File: src/rtl/boot_pkg.sv
// Shared types and widths for the boot loader: sequencer states, image regions and bus widths.
package boot_pkg;

    localparam int BOOT_ADDR_W = 17;
    localparam int BOOT_DATA_W = 8;

    typedef enum logic [2:0] {
        START = 3'd0,
        READ  = 3'd1,
        SETUP = 3'd2,
        WRITE = 3'd3,
        HOLD  = 3'd4,
        DONE  = 3'd5
    } state_t;

    typedef enum logic [1:0] {
        SLICE     = 2'd0,
        LOOKAHEAD = 2'd1,
        CONTROL   = 2'd2
    } region_t;

endpackage

File: src/rtl/boot_wait_timer.sv
// Loadable down-counter with a zero flag, paces the EEPROM access time.
// Latency: zero asserts the cycle after the counter reaches 0; load wins over decrement.
// Backpressure: none; counts only while en is high and saturates at 0.
module boot_wait_timer #(
    parameter int W = 2
) (
    input  logic         clk,
    input  logic         rst,
    input  logic         load,
    input  logic [W-1:0] load_val,
    input  logic         en,
    output logic         zero
);

    logic [W-1:0] count_q;

    always_ff @(posedge clk) begin
        if (rst) begin
            count_q <= '0;
        end else if (load) begin
            count_q <= load_val;
        end else if (en && (count_q != '0)) begin
            count_q <= count_q - 1'b1;
        end
    end

    assign zero = (count_q == '0);

endmodule

File: src/rtl/boot_loader.sv
// Copies slice, lookahead and microcode images from EEPROM into their SRAMs after reset.
// Latency: EEPROM_WAIT+3 cycles per byte; all outputs registered.
// Backpressure: none; the sequence free-runs and parks in DONE until the next reset.
module boot_loader
    import boot_pkg::*;
#(
    parameter int SLICE_DEPTH     = 131072,
    parameter int LOOKAHEAD_DEPTH = 512,
    parameter int CONTROL_DEPTH   = 4096,
    parameter int EEPROM_WAIT     = 3
) (
    input  logic                   CLK,
    input  logic                   RST,
    input  logic                   SKIP,
    input  logic [BOOT_DATA_W-1:0] EEPROM_DATA,
    output logic [BOOT_ADDR_W-1:0] EEPROM_ADDR,
    output logic [1:0]             EEPROM_SEL,
    output logic                   EEPROM_N_OE,
    output logic [BOOT_ADDR_W-1:0] ADDR,
    output logic [BOOT_DATA_W-1:0] DATA,
    output logic                   MLU_SLICE_N_WE,
    output logic                   MLU_LOOKAHEAD_N_WE,
    output logic                   CONTROL_N_WE,
    output logic                   N_BOOTED
);

    localparam int TIMER_W = $clog2(EEPROM_WAIT) + 1;
    localparam logic [TIMER_W-1:0] WAIT_LOAD = TIMER_W'(EEPROM_WAIT - 1);
    localparam logic [BOOT_ADDR_W-1:0] SLICE_LAST     = BOOT_ADDR_W'(SLICE_DEPTH - 1);
    localparam logic [BOOT_ADDR_W-1:0] LOOKAHEAD_LAST = BOOT_ADDR_W'(LOOKAHEAD_DEPTH - 1);
    localparam logic [BOOT_ADDR_W-1:0] CONTROL_LAST   = BOOT_ADDR_W'(CONTROL_DEPTH - 1);

    state_t                 state_q, state_d;
    region_t                region_q, region_d;
    logic [BOOT_ADDR_W-1:0] addr_q, addr_d;
    logic [BOOT_ADDR_W-1:0] region_last;
    logic                   timer_load;
    logic                   timer_zero;

    logic                   n_booted_d;
    logic                   n_oe_d;
    logic                   slice_n_we_d;
    logic                   lookahead_n_we_d;
    logic                   control_n_we_d;
    logic [BOOT_DATA_W-1:0] data_d;

    boot_wait_timer #(
        .W (TIMER_W)
    ) u_wait (
        .clk      (CLK),
        .rst      (RST),
        .load     (timer_load),
        .load_val (WAIT_LOAD),
        .en       (state_q == READ),
        .zero     (timer_zero)
    );

    always_comb begin
        region_last = SLICE_LAST;
        case (region_q)
            LOOKAHEAD: region_last = LOOKAHEAD_LAST;
            CONTROL:   region_last = CONTROL_LAST;
            default:   region_last = SLICE_LAST;
        endcase
    end

    always_ff @(posedge CLK) begin
        if (RST) begin
            state_q  <= START;
            region_q <= SLICE;
            addr_q   <= '0;
        end else begin
            state_q  <= state_d;
            region_q <= region_d;
            addr_q   <= addr_d;
        end
    end

    always_comb begin
        state_d    = state_q;
        region_d   = region_q;
        addr_d     = addr_q;
        timer_load = 1'b0;
        case (state_q)
            START: begin
                if (SKIP) begin
                    state_d = DONE;
                end else begin
                    state_d    = READ;
                    timer_load = 1'b1;
                end
            end
            READ: begin
                if (timer_zero) begin
                    state_d = SETUP;
                end
            end
            SETUP: state_d = WRITE;
            WRITE: state_d = HOLD;
            HOLD: begin
                timer_load = 1'b1;
                if (addr_q != region_last) begin
                    addr_d  = addr_q + 1'b1;
                    state_d = READ;
                end else if (region_q != CONTROL) begin
                    region_d = region_t'(region_q + 2'd1);
                    addr_d   = '0;
                    state_d  = READ;
                end else begin
                    state_d = DONE;
                end
            end
            DONE:    state_d = DONE;
            default: state_d = START;
        endcase
    end

    // Outputs are decoded from the next state so they switch on the same edge as the FSM.
    always_comb begin
        n_booted_d       = (state_d != DONE);
        n_oe_d           = (state_d != READ);
        slice_n_we_d     = !((state_d == WRITE) && (region_d == SLICE));
        lookahead_n_we_d = !((state_d == WRITE) && (region_d == LOOKAHEAD));
        control_n_we_d   = !((state_d == WRITE) && (region_d == CONTROL));
        data_d           = DATA;
        if ((state_q == READ) && timer_zero) begin
            data_d = EEPROM_DATA;
        end
    end

    always_ff @(posedge CLK) begin
        if (RST) begin
            N_BOOTED           <= 1'b1;
            EEPROM_N_OE        <= 1'b1;
            MLU_SLICE_N_WE     <= 1'b1;
            MLU_LOOKAHEAD_N_WE <= 1'b1;
            CONTROL_N_WE       <= 1'b1;
            ADDR               <= '0;
            EEPROM_ADDR        <= '0;
            EEPROM_SEL         <= 2'd0;
            DATA               <= '0;
        end else begin
            N_BOOTED           <= n_booted_d;
            EEPROM_N_OE        <= n_oe_d;
            MLU_SLICE_N_WE     <= slice_n_we_d;
            MLU_LOOKAHEAD_N_WE <= lookahead_n_we_d;
            CONTROL_N_WE       <= control_n_we_d;
            ADDR               <= addr_d;
            EEPROM_ADDR        <= addr_d;
            EEPROM_SEL         <= region_d;
            DATA               <= data_d;
        end
    end

endmodule

File: config.mk
export PLATFORM = asap7
export DESIGN_NAME = boot_loader
export DESIGN_NICKNAME = d
export VERILOG_FILES = /design/src/rtl/boot_pkg.sv /design/src/rtl/boot_wait_timer.sv /design/src/rtl/boot_loader.sv
export SDC_FILE = /design/constraint.sdc
export NUM_CORES = 1
export LEC_CHECK = 0
export ABC_AREA = 1
export ABC_CLOCK_PERIOD_IN_PS = 379
export BUFFER_PORTS_ARGS = -buffer_cell BUFx4_ASAP7_75t_R
export CAP_MARGIN = 20
export CORE_UTILIZATION = 32
export CORNER = TC
export CTS_BUF_LIST = BUFx8_ASAP7_75t_R
export DETAILED_ROUTE_END_ITERATION = 8
export PLACE_DENSITY_LB_ADDON = 0.12
export SYNTH_ARGS = -nofsm -noshare
export SYNTH_HDL_FRONTEND = slang
export SYNTH_SLANG_ARGS = --single-unit
export TNS_END_PERCENT = 20
File: constraint.sdc
# times in ps, capacitances in fF
create_clock -name CLK -period 379 [get_ports CLK]
set_input_delay 18.95 -clock CLK [delete_from_list [all_inputs] [get_ports CLK]]
set_output_delay 18.95 -clock CLK [all_outputs]
set_load 3 [all_outputs]
* Word-level counts from Yosys, hierarchy flattened
Index checks and enable logic that the tools add are counted.
** Operators by class
- $add $sub $neg :: 3
- Eq/ne operators :: 14
- Multiplexer cells :: 15
- Reduce and logical (&&, ||, !) cells :: 16
** Operators by type and width (count)
- $mux W17 :: 2
- $pmux W17 S2 :: 1
- $pmux W3 S6 :: 1
- $add A17 B1 Y17 const B :: 1
- $ne A17 B17 Y1 :: 1
- $mux W3 :: 4
- $mux W2 :: 5
- $eq A3 B2 Y1 const B :: 3
- $eq A3 B3 Y1 const B :: 2
- $logic_not A3 Y1 :: 2
- $logic_and A1 B1 Y1 :: 5
- $eq A2 B1 Y1 const B :: 2
- $eq A2 B2 Y1 const B :: 2
- $reduce_bool A2 Y1 :: 2
- $eq A3 B1 Y1 const B :: 1
- $logic_not A1 Y1 :: 3
- $ne A3 B1 Y1 const B :: 1
- $ne A3 B3 Y1 const B :: 1
- $reduce_bool A3 Y1 :: 1
- $sub A3 B1 Y3 const B :: 1
- $add A2 B1 Y2 const B :: 1
- $logic_not A2 Y1 :: 1
- $ne A2 B2 Y1 const B :: 1
- $pmux W1 S2 :: 1
- other kinds (3) :: 3
** Storage, ports and cells
- Bits in registers :: 38
- Input port bits :: 11
- Logic and storage cells :: 59

* Logic depth before layout (Yosys ltp)
Gate-level depths: netlist of run 1.
- Depth after elaboration :: 8
- Mapped depth :: 11
- Mapped depth without buffers :: 10

* Modules after synthesis
A second synthesis of run 1 with hierarchy kept.
** Unflattened totals
- Cells, all modules :: 316
- Area, all modules :: 36.873 sq um
** By module, submodules not included
- boot_loader :: instances 1, cells an instance 289, area each 33.811 sq um
- boot_wait_timer :: instances 1, cells an instance 27, area each 3.062 sq um

* Least setup slack after synthesis of run 1
No wires, ideal clock.
- Path type :: reg2reg
- Start :: register EEPROM_SEL[1] (netlist name)
- End :: register ADDR[8]
- Setup time :: 19.4 ps
- Arrival time :: 273.4 ps
- Data required time :: 359.6 ps
- Setup slack :: 86.2 ps
- Stages on the path, launching flop included :: 11
- Clock period less this slack :: 292.8 ps
- Path through :: DFFHQNx1 > INVx5 > AOI21x1 > INVx2 > OAI21x1 > NAND2x2 > NOR2x2 > AOI21x1 > BUFx6f > AO21x2 > NOR2x2
** RTL lines
- end signal: assignment :: RTL line boot_loader.sv:148 : ADDR <= addr_d;
- end: declaration :: RTL line boot_loader.sv:19 : output logic [BOOT_ADDR_W-1:0] ADDR,

==> results.yml, run 1 <==
status:
  outcome: "complete, no violations"
die:
  start_util: 0.3276
  fp.coreArea_sq_um: 112.0
  die_y_um: 12.71
  rows: 39
  io_pins: 60
  die_area_sq_um: 161.5
  die_w_um: 12.71
critical_path:
  rrSetupSlack_ps: 54
  reg2reg_depth: 9
  critPathMaxStageDelay_ps: 93
  crit_type: "reg -> reg"
  cp_common_cell: "AOI21x1"
  endpoint_kind: "flop"
  path_cells: "AOI21x1 -> INVx2 -> OAI21x1 -> NAND2x2 -> NOR2x2 -> AOI21x1 -> BUFx6f -> OAI21x1 -> AOI21x1"
  r2r_end: "ADDR[14]$_SDFFE_PP0P_"
  r2r_start: "EEPROM_SEL[0]$_SDFF_PP0_"
  crit_fanout: 23
  critPathLaunchType: "flop"
  worstPathArrival_ps: 359
  critPathRequiredTime_ps: 412
  crit_slowest_cell: "DFFHQNx1"
global_route:
  grt_pass1_wl_um: 1075
  track_usage: 0.05090
  grt_pass1_vias: 2364
  grt_max_degree: 24
  grt_overflow: 0
yosys:
  syn-num-nets: 315
  ys_types: 32
  synth_top_area_frac: 0.3019
  synth_seq_cells: 38
  yosysTopAreaCell: "DFFHQNx1"
  synth.top_cells.by_area: "DFFHQNx1 (30%), AOI21x1 (9.5%), OAI21x1 (7.3%)"
  ys_warn_count: 1
  yosysMostFrequentCell: "INVx1"
  async_reset_ff_frac: 0
  ys_seq_area_frac: 0.3019
  syn_avg_cell_area_sq_um: 0.1207
  syn-instance-count: 304
  synth-main-ff-cell: "DFFHQNx1"
  syn_area_sq_um: 36.70
  ys_top_cells_by_count: "INVx1 (46), DFFHQNx1 (38), AOI21x1 (30), NAND2x1 (24), NOR2x1 (24)"
cells_and_area:
  fin_area_sq_um: 43.71
  fin_util: 0.3902
  area_delta_synth_final_pct: 19.11
  num_antenna_cells: 0
  nNetsFinal: 356
  drive_gt1_frac: 0.3797
clock_network:
  numClockSinks: 38
  clockRootBuffer: "BUFx8"
  cts_buffers: 5
  clockBufferDepth: 2
  postCtsSetupBuffers: 0
  cts_tree: "done"
  ctsHoldBuffers: 0
  clkTransAtPathRegs_ps: 16
  clk_latency_ps: 48
  htreeDepth: 2
  postCtsResizedCells: 0
route:
  firstDrtPassIters: 2
  drc: 0
  wire_per_inst_um: 1.539
  antenna_left: 0
  wirelength_um: 651
  vias_per_cell: 5.804
  vias: 2455
  drt_iter0_drc: 28
min_path:
  hold_depth: 2
  holdPathEnd: "DATA[5]$_SDFFE_PP0P_"
  hold_class: "in -> reg"
  hold_path_startpoint: "EEPROM_DATA[5]"
power_and_ir_drop:
  p_leak_nw: 44.69
  p_per_area_nw_per_um2: 6806
  ir_drop_uv: 2299
timing:
  fin_hold_ws_ps: 1.418
  hold_viol: 0
  finalSetupViolCount: 0
  finalMaxSlewViolations: 0
  maxSlewHeadroom: 0.6558
  tns_ps: 0
  worst_slack_ps: 53.56
  rsz0062_at_grt: "no"
  clock_skew_ps: 2.690
  fin_crit_sh: 0.8587
  fin_crit_ps: 325.4
  fmax_mhz: 3073
  max_slew.worst_pin.slew_ps: 110.1
placed_design:
  pre_cts_ws_ps: 56.88
  dp_hpwl_um: 516.1
  place_area_sq_um: 42.65
  numPortBuffers: 59
  gp_congestion: 0.5570
run:
  maxCapViolCount: 0
==> state kept, by name (all words and copies together), names as in the netlist, 2 cells and up <==
signal,count
ADDR,17
DATA,8
EEPROM_SEL,2
state_q,3
u_wait.count_q,3
==> power breakdown <==
part,switching [mW],internal [mW],leakage [nW]
Clock,0.0414,0.0463,1.30
Sequential,0.00468,0.133,8.37
Combinational,0.0404,0.0318,35.0
Total,0.0865,0.211,44.7
==> layout make-up <==
cell class	instances	area (sq um)
Fill cell	591	68.31
Multi-Input combinational cell	184	20.35
Sequential cell	38	11.08
Timing Repair Buffer	63	6.415
Inverter	53	2.595
Tap cell	78	2.274
Clock buffer	5	0.8748
Clock inverter	2	0.1166
==> critical path, delay by kind of cell, from the launching register on <==
family | cells | cell delay, ps
flops | 1 | 93
compound gates | 5 | 111
buf+inv | 2 | 51
simple gates | 2 | 39
==> metal layers <==
| metal | routed length [um] | vias to the layer above | track usage | part of all wire |
|---|---|---|---|---|
| M3 | 292 | 97 | 0.09249 | 0.45 |
| M5 | 23 | 0 | 0.01664 | 0.035 |
| M7 | 0 | - | 0 | 0 |
| M6 | 0 | 0 | 0 | 0 |
| M2 | 292 | 1302 | 0.1215 | 0.45 |
| M1 | - | 1017 | - | - |
| M4 | 43 | 39 | 0.02002 | 0.066 |
==> kinds of logic (layout without fill, tap and decap cells) <==
kind of cell    after synthesis  after routing  synth area share
flops                        38             38            0.3019
buf+inv                      82            123            0.1434
compound gates               80             80            0.2424
simple gates                 96             96            0.2773
xor+xnor                      8              8           0.03496
==> how the worst max path moves through the flow <==
stage	start	endpoint	slack [ps]	cells past startpoint
after floorplan	EEPROM_SEL[1]$_SDFF_PP0_	ADDR[8]$_SDFFE_PP0P_	86	10
after global placement	EEPROM_SEL[0]$_SDFF_PP0_	ADDR[0]$_SDFFE_PP0P_	60	9
after detailed placement	EEPROM_SEL[0]$_SDFF_PP0_	ADDR[0]$_SDFFE_PP0P_	57	9
after CTS	EEPROM_SEL[0]$_SDFF_PP0_	ADDR[2]$_SDFFE_PP0P_	61	9
after global routing	EEPROM_SEL[0]$_SDFF_PP0_	ADDR[3]$_SDFFE_PP0P_	48	9
final	EEPROM_SEL[0]$_SDFF_PP0_	ADDR[14]$_SDFFE_PP0P_	54	9
==> placed cells by master (no fill, tap or decap), drive strengths merged, types with 9 or more instances in the layout <==
cell type,synthesis,layout
AND2,10,10
AND3,9,9
AOI21,30,30
BUF,29,68
DFFHQN,38,38
INV,53,55
NAND2,28,28
NOR2,35,35
OA21,18,18
OAI21,23,23
==> stage by stage <==
step                instances  total power [mW]
detailed placement        415            0.2144
floorplan                 304            0.1967
CTS                       422            0.3000
global route              423            0.3066
finish                    423            0.2975
global placement          415            0.2142
(Power assumes the default switching activity.)
==> inputs of run 2 (changes only) <==
Settings changed: ABC_CLOCK_PERIOD_IN_PS 379 to 350.
Clock period 379 ps to 350 ps, I/O delays scaled along.
==> run 2 against run 1 <==
Compared with the run above:
- hold slack better by 5.3 ps
- routed wire length up 5.2%
- cell area grew 1.9%
- sequential share of layout area shrank 0.46 points
- global-route usage increased by 0.32 points
- clock-buffer cell count rose by 1
- critical path depth increased by 1
- fmax is 4.3% higher
- first-iteration DRC count up 3.6%
- non-clock buffer count is 9 higher
- sequential power is 8% higher
==> results.yml, run 2 (synthesis gave the netlist of run 1 again) <==
clock_network:
  clockRootBuffer: "BUFx8"
  clkTransAtPathRegs_ps: 17
  cts_tree: "done"
  cts_buffers: 5
  clk_latency_ps: 48
  numClockSinks: 38
  htreeDepth: 2
  postCtsSetupBuffers: 0
  clockBufferDepth: 2
die:
  fp.coreArea_sq_um: 112.0
  die_y_um: 12.71
  rows: 39
  die_area_sq_um: 161.5
  io_pins: 60
  die_w_um: 12.71
  start_util: 0.3276
critical_path:
  crit_fanout: 10
  cp_num_buf_inv: 1
  path_cells: "NOR2x2 -> NAND2x2 -> NOR2x1 -> NAND2x1 -> NOR2x1 -> NAND2x2 -> NOR2x2 -> BUFx3 -> OAI21x1 -> AOI21x1"
  critPathMaxStageDelay_ps: 62
  reg2reg_depth: 10
  crit_family: "simple AND/OR/NAND/NOR gates"
  crit_type: "reg -> reg"
  critPathRequiredTime_ps: 391
  path_depth: 10
  endpoint_kind: "flop"
  worstPathArrival_ps: 353
  crit_slowest_cell: "DFFHQNx1"
  critPathLaunchType: "flop"
timing:
  rsz0062_at_grt: "no"
  finalMaxSlewViolations: 0
  fin_crit_ps: 312.1
  tns_ps: 0
  fmax_mhz: 3204
  worst_slack_ps: 37.91
  fin_crit_sh: 0.8917
  clock_skew_ps: 2.568
  max_slew.worst_pin.slew_ps: 112.5
  hold_viol: 0
  maxSlewHeadroom: 0.6486
  finalSetupViolCount: 0
cells_and_area:
  fin_util: 0.3975
  final_common_cell: "BUFx4"
  regMostFlops: "ADDR"
  nNetsFinal: 365
  final_cell_mix: "BUFx4 (59), INVx1 (46), DFFHQNx1 (38)"
  drive_gt1_frac: 0.3955
  num_antenna_cells: 0
  largest_reg_flops: 17
  reg_top3: "ADDR x17, DATA x8"
  area_delta_synth_final_pct: 21.33
route:
  wire_per_inst_um: 1.586
  vias: 2444
  drc: 0
  wirelength_um: 685
  vias_per_cell: 5.657
  drt_iter0_drc: 29
  firstDrtPassIters: 3
  antenna_left: 0
status:
  outcome: "complete, no violations"
placed_design:
  pre_cts_ws_ps: 41.15
  dp_hpwl_um: 526.4
  gp_congestion: 0.5434
  numPortBuffers: 59
min_path:
  hold_depth: 2
  hold_class: "in -> reg"
run:
  maxCapViolCount: 0
global_route:
  grt_overflow: 0
  grt_pass1_vias: 2483
  track_usage: 0.05413
  grt_pass1_wl_um: 1149
  grt_max_degree: 24
power_and_ir_drop:
  ir_drop_uv: 1944
  p_leak_nw: 45.80
  p_per_area_nw_per_um2: 7479
[run 2: final timing paths]
path	from	to	slack [ps]
worst min-delay path	RST	u_wait.count_q[1]$_SDFFE_PP0P_	7
worst max register to register	ADDR[0]$_SDFFE_PP0P_	ADDR[15]$_SDFFE_PP0P_	38
worst max-delay path	ADDR[0]$_SDFFE_PP0P_	ADDR[15]$_SDFFE_PP0P_	38
worst min register to register	u_wait.count_q[2]$_SDFFE_PP0P_	u_wait.count_q[2]$_SDFFE_PP0P_	68
[run 2: routing by layer]
layer,track usage,wire (um),share of wire,vias to the layer above
M1,-,-,-,1035
M2,0.1285,310,0.45,1282
M3,0.09922,309,0.45,87
M4,0.01953,37,0.054,40
M5,0.01891,27,0.039,0
M6,0,0,0,0
M7,0,0,0,-
[run 2: cell type report]
type	count	area, sq um
inverters	53	2.595
multi-input cells	184	20.35
clock buffers	6	1.050
fillers	605	67.49
flip-flops and latches	38	11.08
well taps	78	2.274
clock inverters	1	0.07290
repair buffers	72	7.100
[run 2: through the flow]
| stage | std cells | cell area (sq um) | hold WS [ps] | total power, mW |
|---|---|---|---|---|
| finish | 432 | 44.53 | 6.738 | 0.3330 |
| global route | 432 | 44.53 | 8.854 | 0.3444 |
| CTS | 432 | 44.53 | 8.503 | 0.3372 |
| detailed placement | 417 | 42.82 | 52.43 | 0.2321 |
| global placement | 417 | 42.82 | 52.35 | 0.2322 |
| floorplan | 304 | 36.70 | 28.34 | 0.2129 |
[run 2: power by group]
group | internal (mW) | leakage [nW] | switching [mW] | total, mW
clock | 0.0593 | 1.51 | 0.0451 | 0.104
sequential | 0.144 | 8.37 | 0.00505 | 0.149
combinational | 0.0354 | 35.9 | 0.0441 | 0.0796
[run 2: timing repair]
action	CTS	global route
hold buffers	8	0
resized for setup	0	0
hold endpoints to repair	8	0
==> inputs of run 3 (changes only) <==
Settings changed: CAP_MARGIN 20 to default, REMOVE_ABC_BUFFERS from default to 1, SYNTH_HIERARCHICAL from default to 1, SYNTH_MINIMUM_KEEP_SIZE from default to 0.
==> run 3 against run 2 <==
Compared with the run above:
- first-iteration DRC count is 21% lower
- clock power barely moved
- sequential power rose by 28%
==> results.yml, run 3 <==
status:
  outcome: "complete, no violations"
yosys:
  ys_seq_area_frac: 0.3005
  synth-main-ff-cell: "DFFHQNx1"
  yosysTopAreaCell: "DFFHQNx1"
  synth.top_cells.by_area: "DFFHQNx1 (30%), NAND2x1 (12%), AOI21x1 (9.2%)"
  ys_types: 28
  synth_seq_cells: 38
  syn-instance-count: 316
  yosysMostFrequentCell: "NAND2x1"
  ys_warn_count: 33
  ys_top_cells_by_count: "NAND2x1 (51), INVx1 (46), DFFHQNx1 (38), AOI21x1 (29)"
  syn_area_sq_um: 36.87
  synth_top_area_frac: 0.3005
  syn_avg_cell_area_sq_um: 0.1167
  async_reset_ff_frac: 0
cells_and_area:
  reg_top3: "ADDR x17, DATA x8"
  regMostFlops: "ADDR"
  multi_input_comb_area_sq_um: 20.41
  drive_gt1_frac: 0.3902
  nNetsFinal: 379
  fin_area_sq_um: 44.92
  fin_util: 0.3990
  largest_reg_flops: 17
  fillCellCount: 584
  area_delta_synth_final_pct: 21.83
  regArea_sq_um: 11.08
  final_common_cell: "BUFx4"
  num_antenna_cells: 0
  final_cells: 447
  final_cell_mix: "BUFx4 (59), NAND2x1 (51), INVx1 (46)"
global_route:
  grt_overflow: 0
  track_usage: 0.05231
  grt_pass1_vias: 2500
  grt_pass1_wl_um: 1125
  grt_max_degree: 19
min_path:
  hold_path_startpoint: "RST"
  hold_class: "in -> reg"
clock_network:
  ctsHoldBuffers: 9
  clockBufferDepth: 2
  htreeDepth: 2
  clockRootBuffer: "BUFx8"
  postCtsResizedCells: 0
  numClockSinks: 38
  clk_latency_ps: 48
  cts_buffers: 5
  postCtsSetupBuffers: 0
  cts_tree: "done"
  clkTransAtPathRegs_ps: 17
die:
  rows: 39
  die_area_sq_um: 162.2
  start_util: 0.3275
  die_w_um: 12.73
  fp.coreArea_sq_um: 112.6
  io_pins: 60
  die_y_um: 12.73
route:
  firstDrtPassIters: 4
  vias: 2414
  drc: 0
  wire_per_inst_um: 1.452
  vias_per_cell: 5.400
  drt_iter0_drc: 23
  antenna_left: 0
  wirelength_um: 649
placed_design:
  numPortBuffers: 59
  gp_congestion: 0.5376
  pre_cts_ws_ps: 31.21
  placed_cells: 430
  place_area_sq_um: 43.14
  dp_hpwl_um: 507.9
critical_path:
  crit_fanout: 18
  path_cells: "INVx4 -> NOR2x2 -> INVx2 -> OAI21x1 -> AOI21x1 -> NOR2x2 -> AOI21x1 -> BUFx6f -> INVx6 -> NAND2x1 -> AOI21x1"
  critPathLaunchType: "flop"
  crit_type: "reg -> reg"
  cp_num_buf_inv: 4
  crit_family: "buffers and inverters"
  worstPathArrival_ps: 363
  r2r_start: "EEPROM_SEL[0]$_SDFF_PP0_"
  endpoint_kind: "flop"
  crit_slowest_cell: "DFFHQNx1"
  critical_path.startpoint: "EEPROM_SEL[0]$_SDFF_PP0_"
  critPathRequiredTime_ps: 391
  critPathMaxStageDelay_ps: 80
  cp_common_cell: "AOI21x1"
timing:
  fin_crit_ps: 321.2
  rsz0062_at_grt: "no"
  maxSlewHeadroom: 0.7325
  finalSetupViolCount: 0
  fin_hold_ws_ps: 10.27
  fmax_mhz: 3113
  tns_ps: 0
  worst_slack_ps: 28.76
  max_slew.worst_pin.slew_ps: 85.60
  hold_viol: 0
  clock_skew_ps: 2.863
  fin_crit_sh: 0.9178
  finalMaxSlewViolations: 0
power_and_ir_drop:
  ir_drop_uv: 2708
  finalPower_uw: 504.1
  p_leak_nw: 46.37
  p_per_area_nw_per_um2: 11220
run:
  maxCapViolCount: 0
run 3: cell families after synthesis:
family / count (synthesis) / synth area share
buf+inv: 85 / 0.1435
flops: 38 / 0.3005
compound gates: 74 / 0.2206
simple gates: 105 / 0.2807
other cells: 2 / 0.002372
xor+xnor: 12 / 0.05219
run 3: final cells by class:
cell class | instances | share of cell area
clock inverter | 3 | 0.005518
sequential | 38 | 0.2467
clock buffer | 5 | 0.01947
tie | 3 | 0.002921
timing repair buffer | 72 | 0.1577
inverter | 57 | 0.06264
multi-input combinational | 191 | 0.4544
tap | 78 | 0.05063
run 3: worst min-delay path, cell delays in order:
cell,delay (ps)
BUFx2,13
BUFx4,29
AOI21x1,10
run 3: power breakdown:
part | total [mW] | switching, mW | leakage [nW] | internal (mW)
sequential | 0.190 | 0.0166 | 8.38 | 0.174
combinational | 0.211 | 0.117 | 36.5 | 0.0944
clock | 0.103 | 0.0502 | 1.48 | 0.0526
run 3: worst paths after layout:
path,to,slack [ps],cells after the start
worst max register to register,ADDR[11]$_SDFFE_PP0P_,29,11
worst max-delay path,ADDR[11]$_SDFFE_PP0P_,29,11
worst min-delay path,ADDR[15]$_SDFFE_PP0P_,10,3
worst min register to register,u_wait/count_q[1]$_SDFFE_PP0P_,77,3
run 3: per-layer routing:
| metal | vias up | routed length (um) | GRT usage |
|---|---|---|---|
| M4 | 33 | 42 | 0.02197 |
| M1 | 1050 | - | - |
| M6 | 0 | 0 | 0 |
| M7 | - | 0 | 0 |
| M5 | 0 | 20 | 0.01412 |
| M2 | 1240 | 287 | 0.1207 |
| M3 | 91 | 298 | 0.09940 |
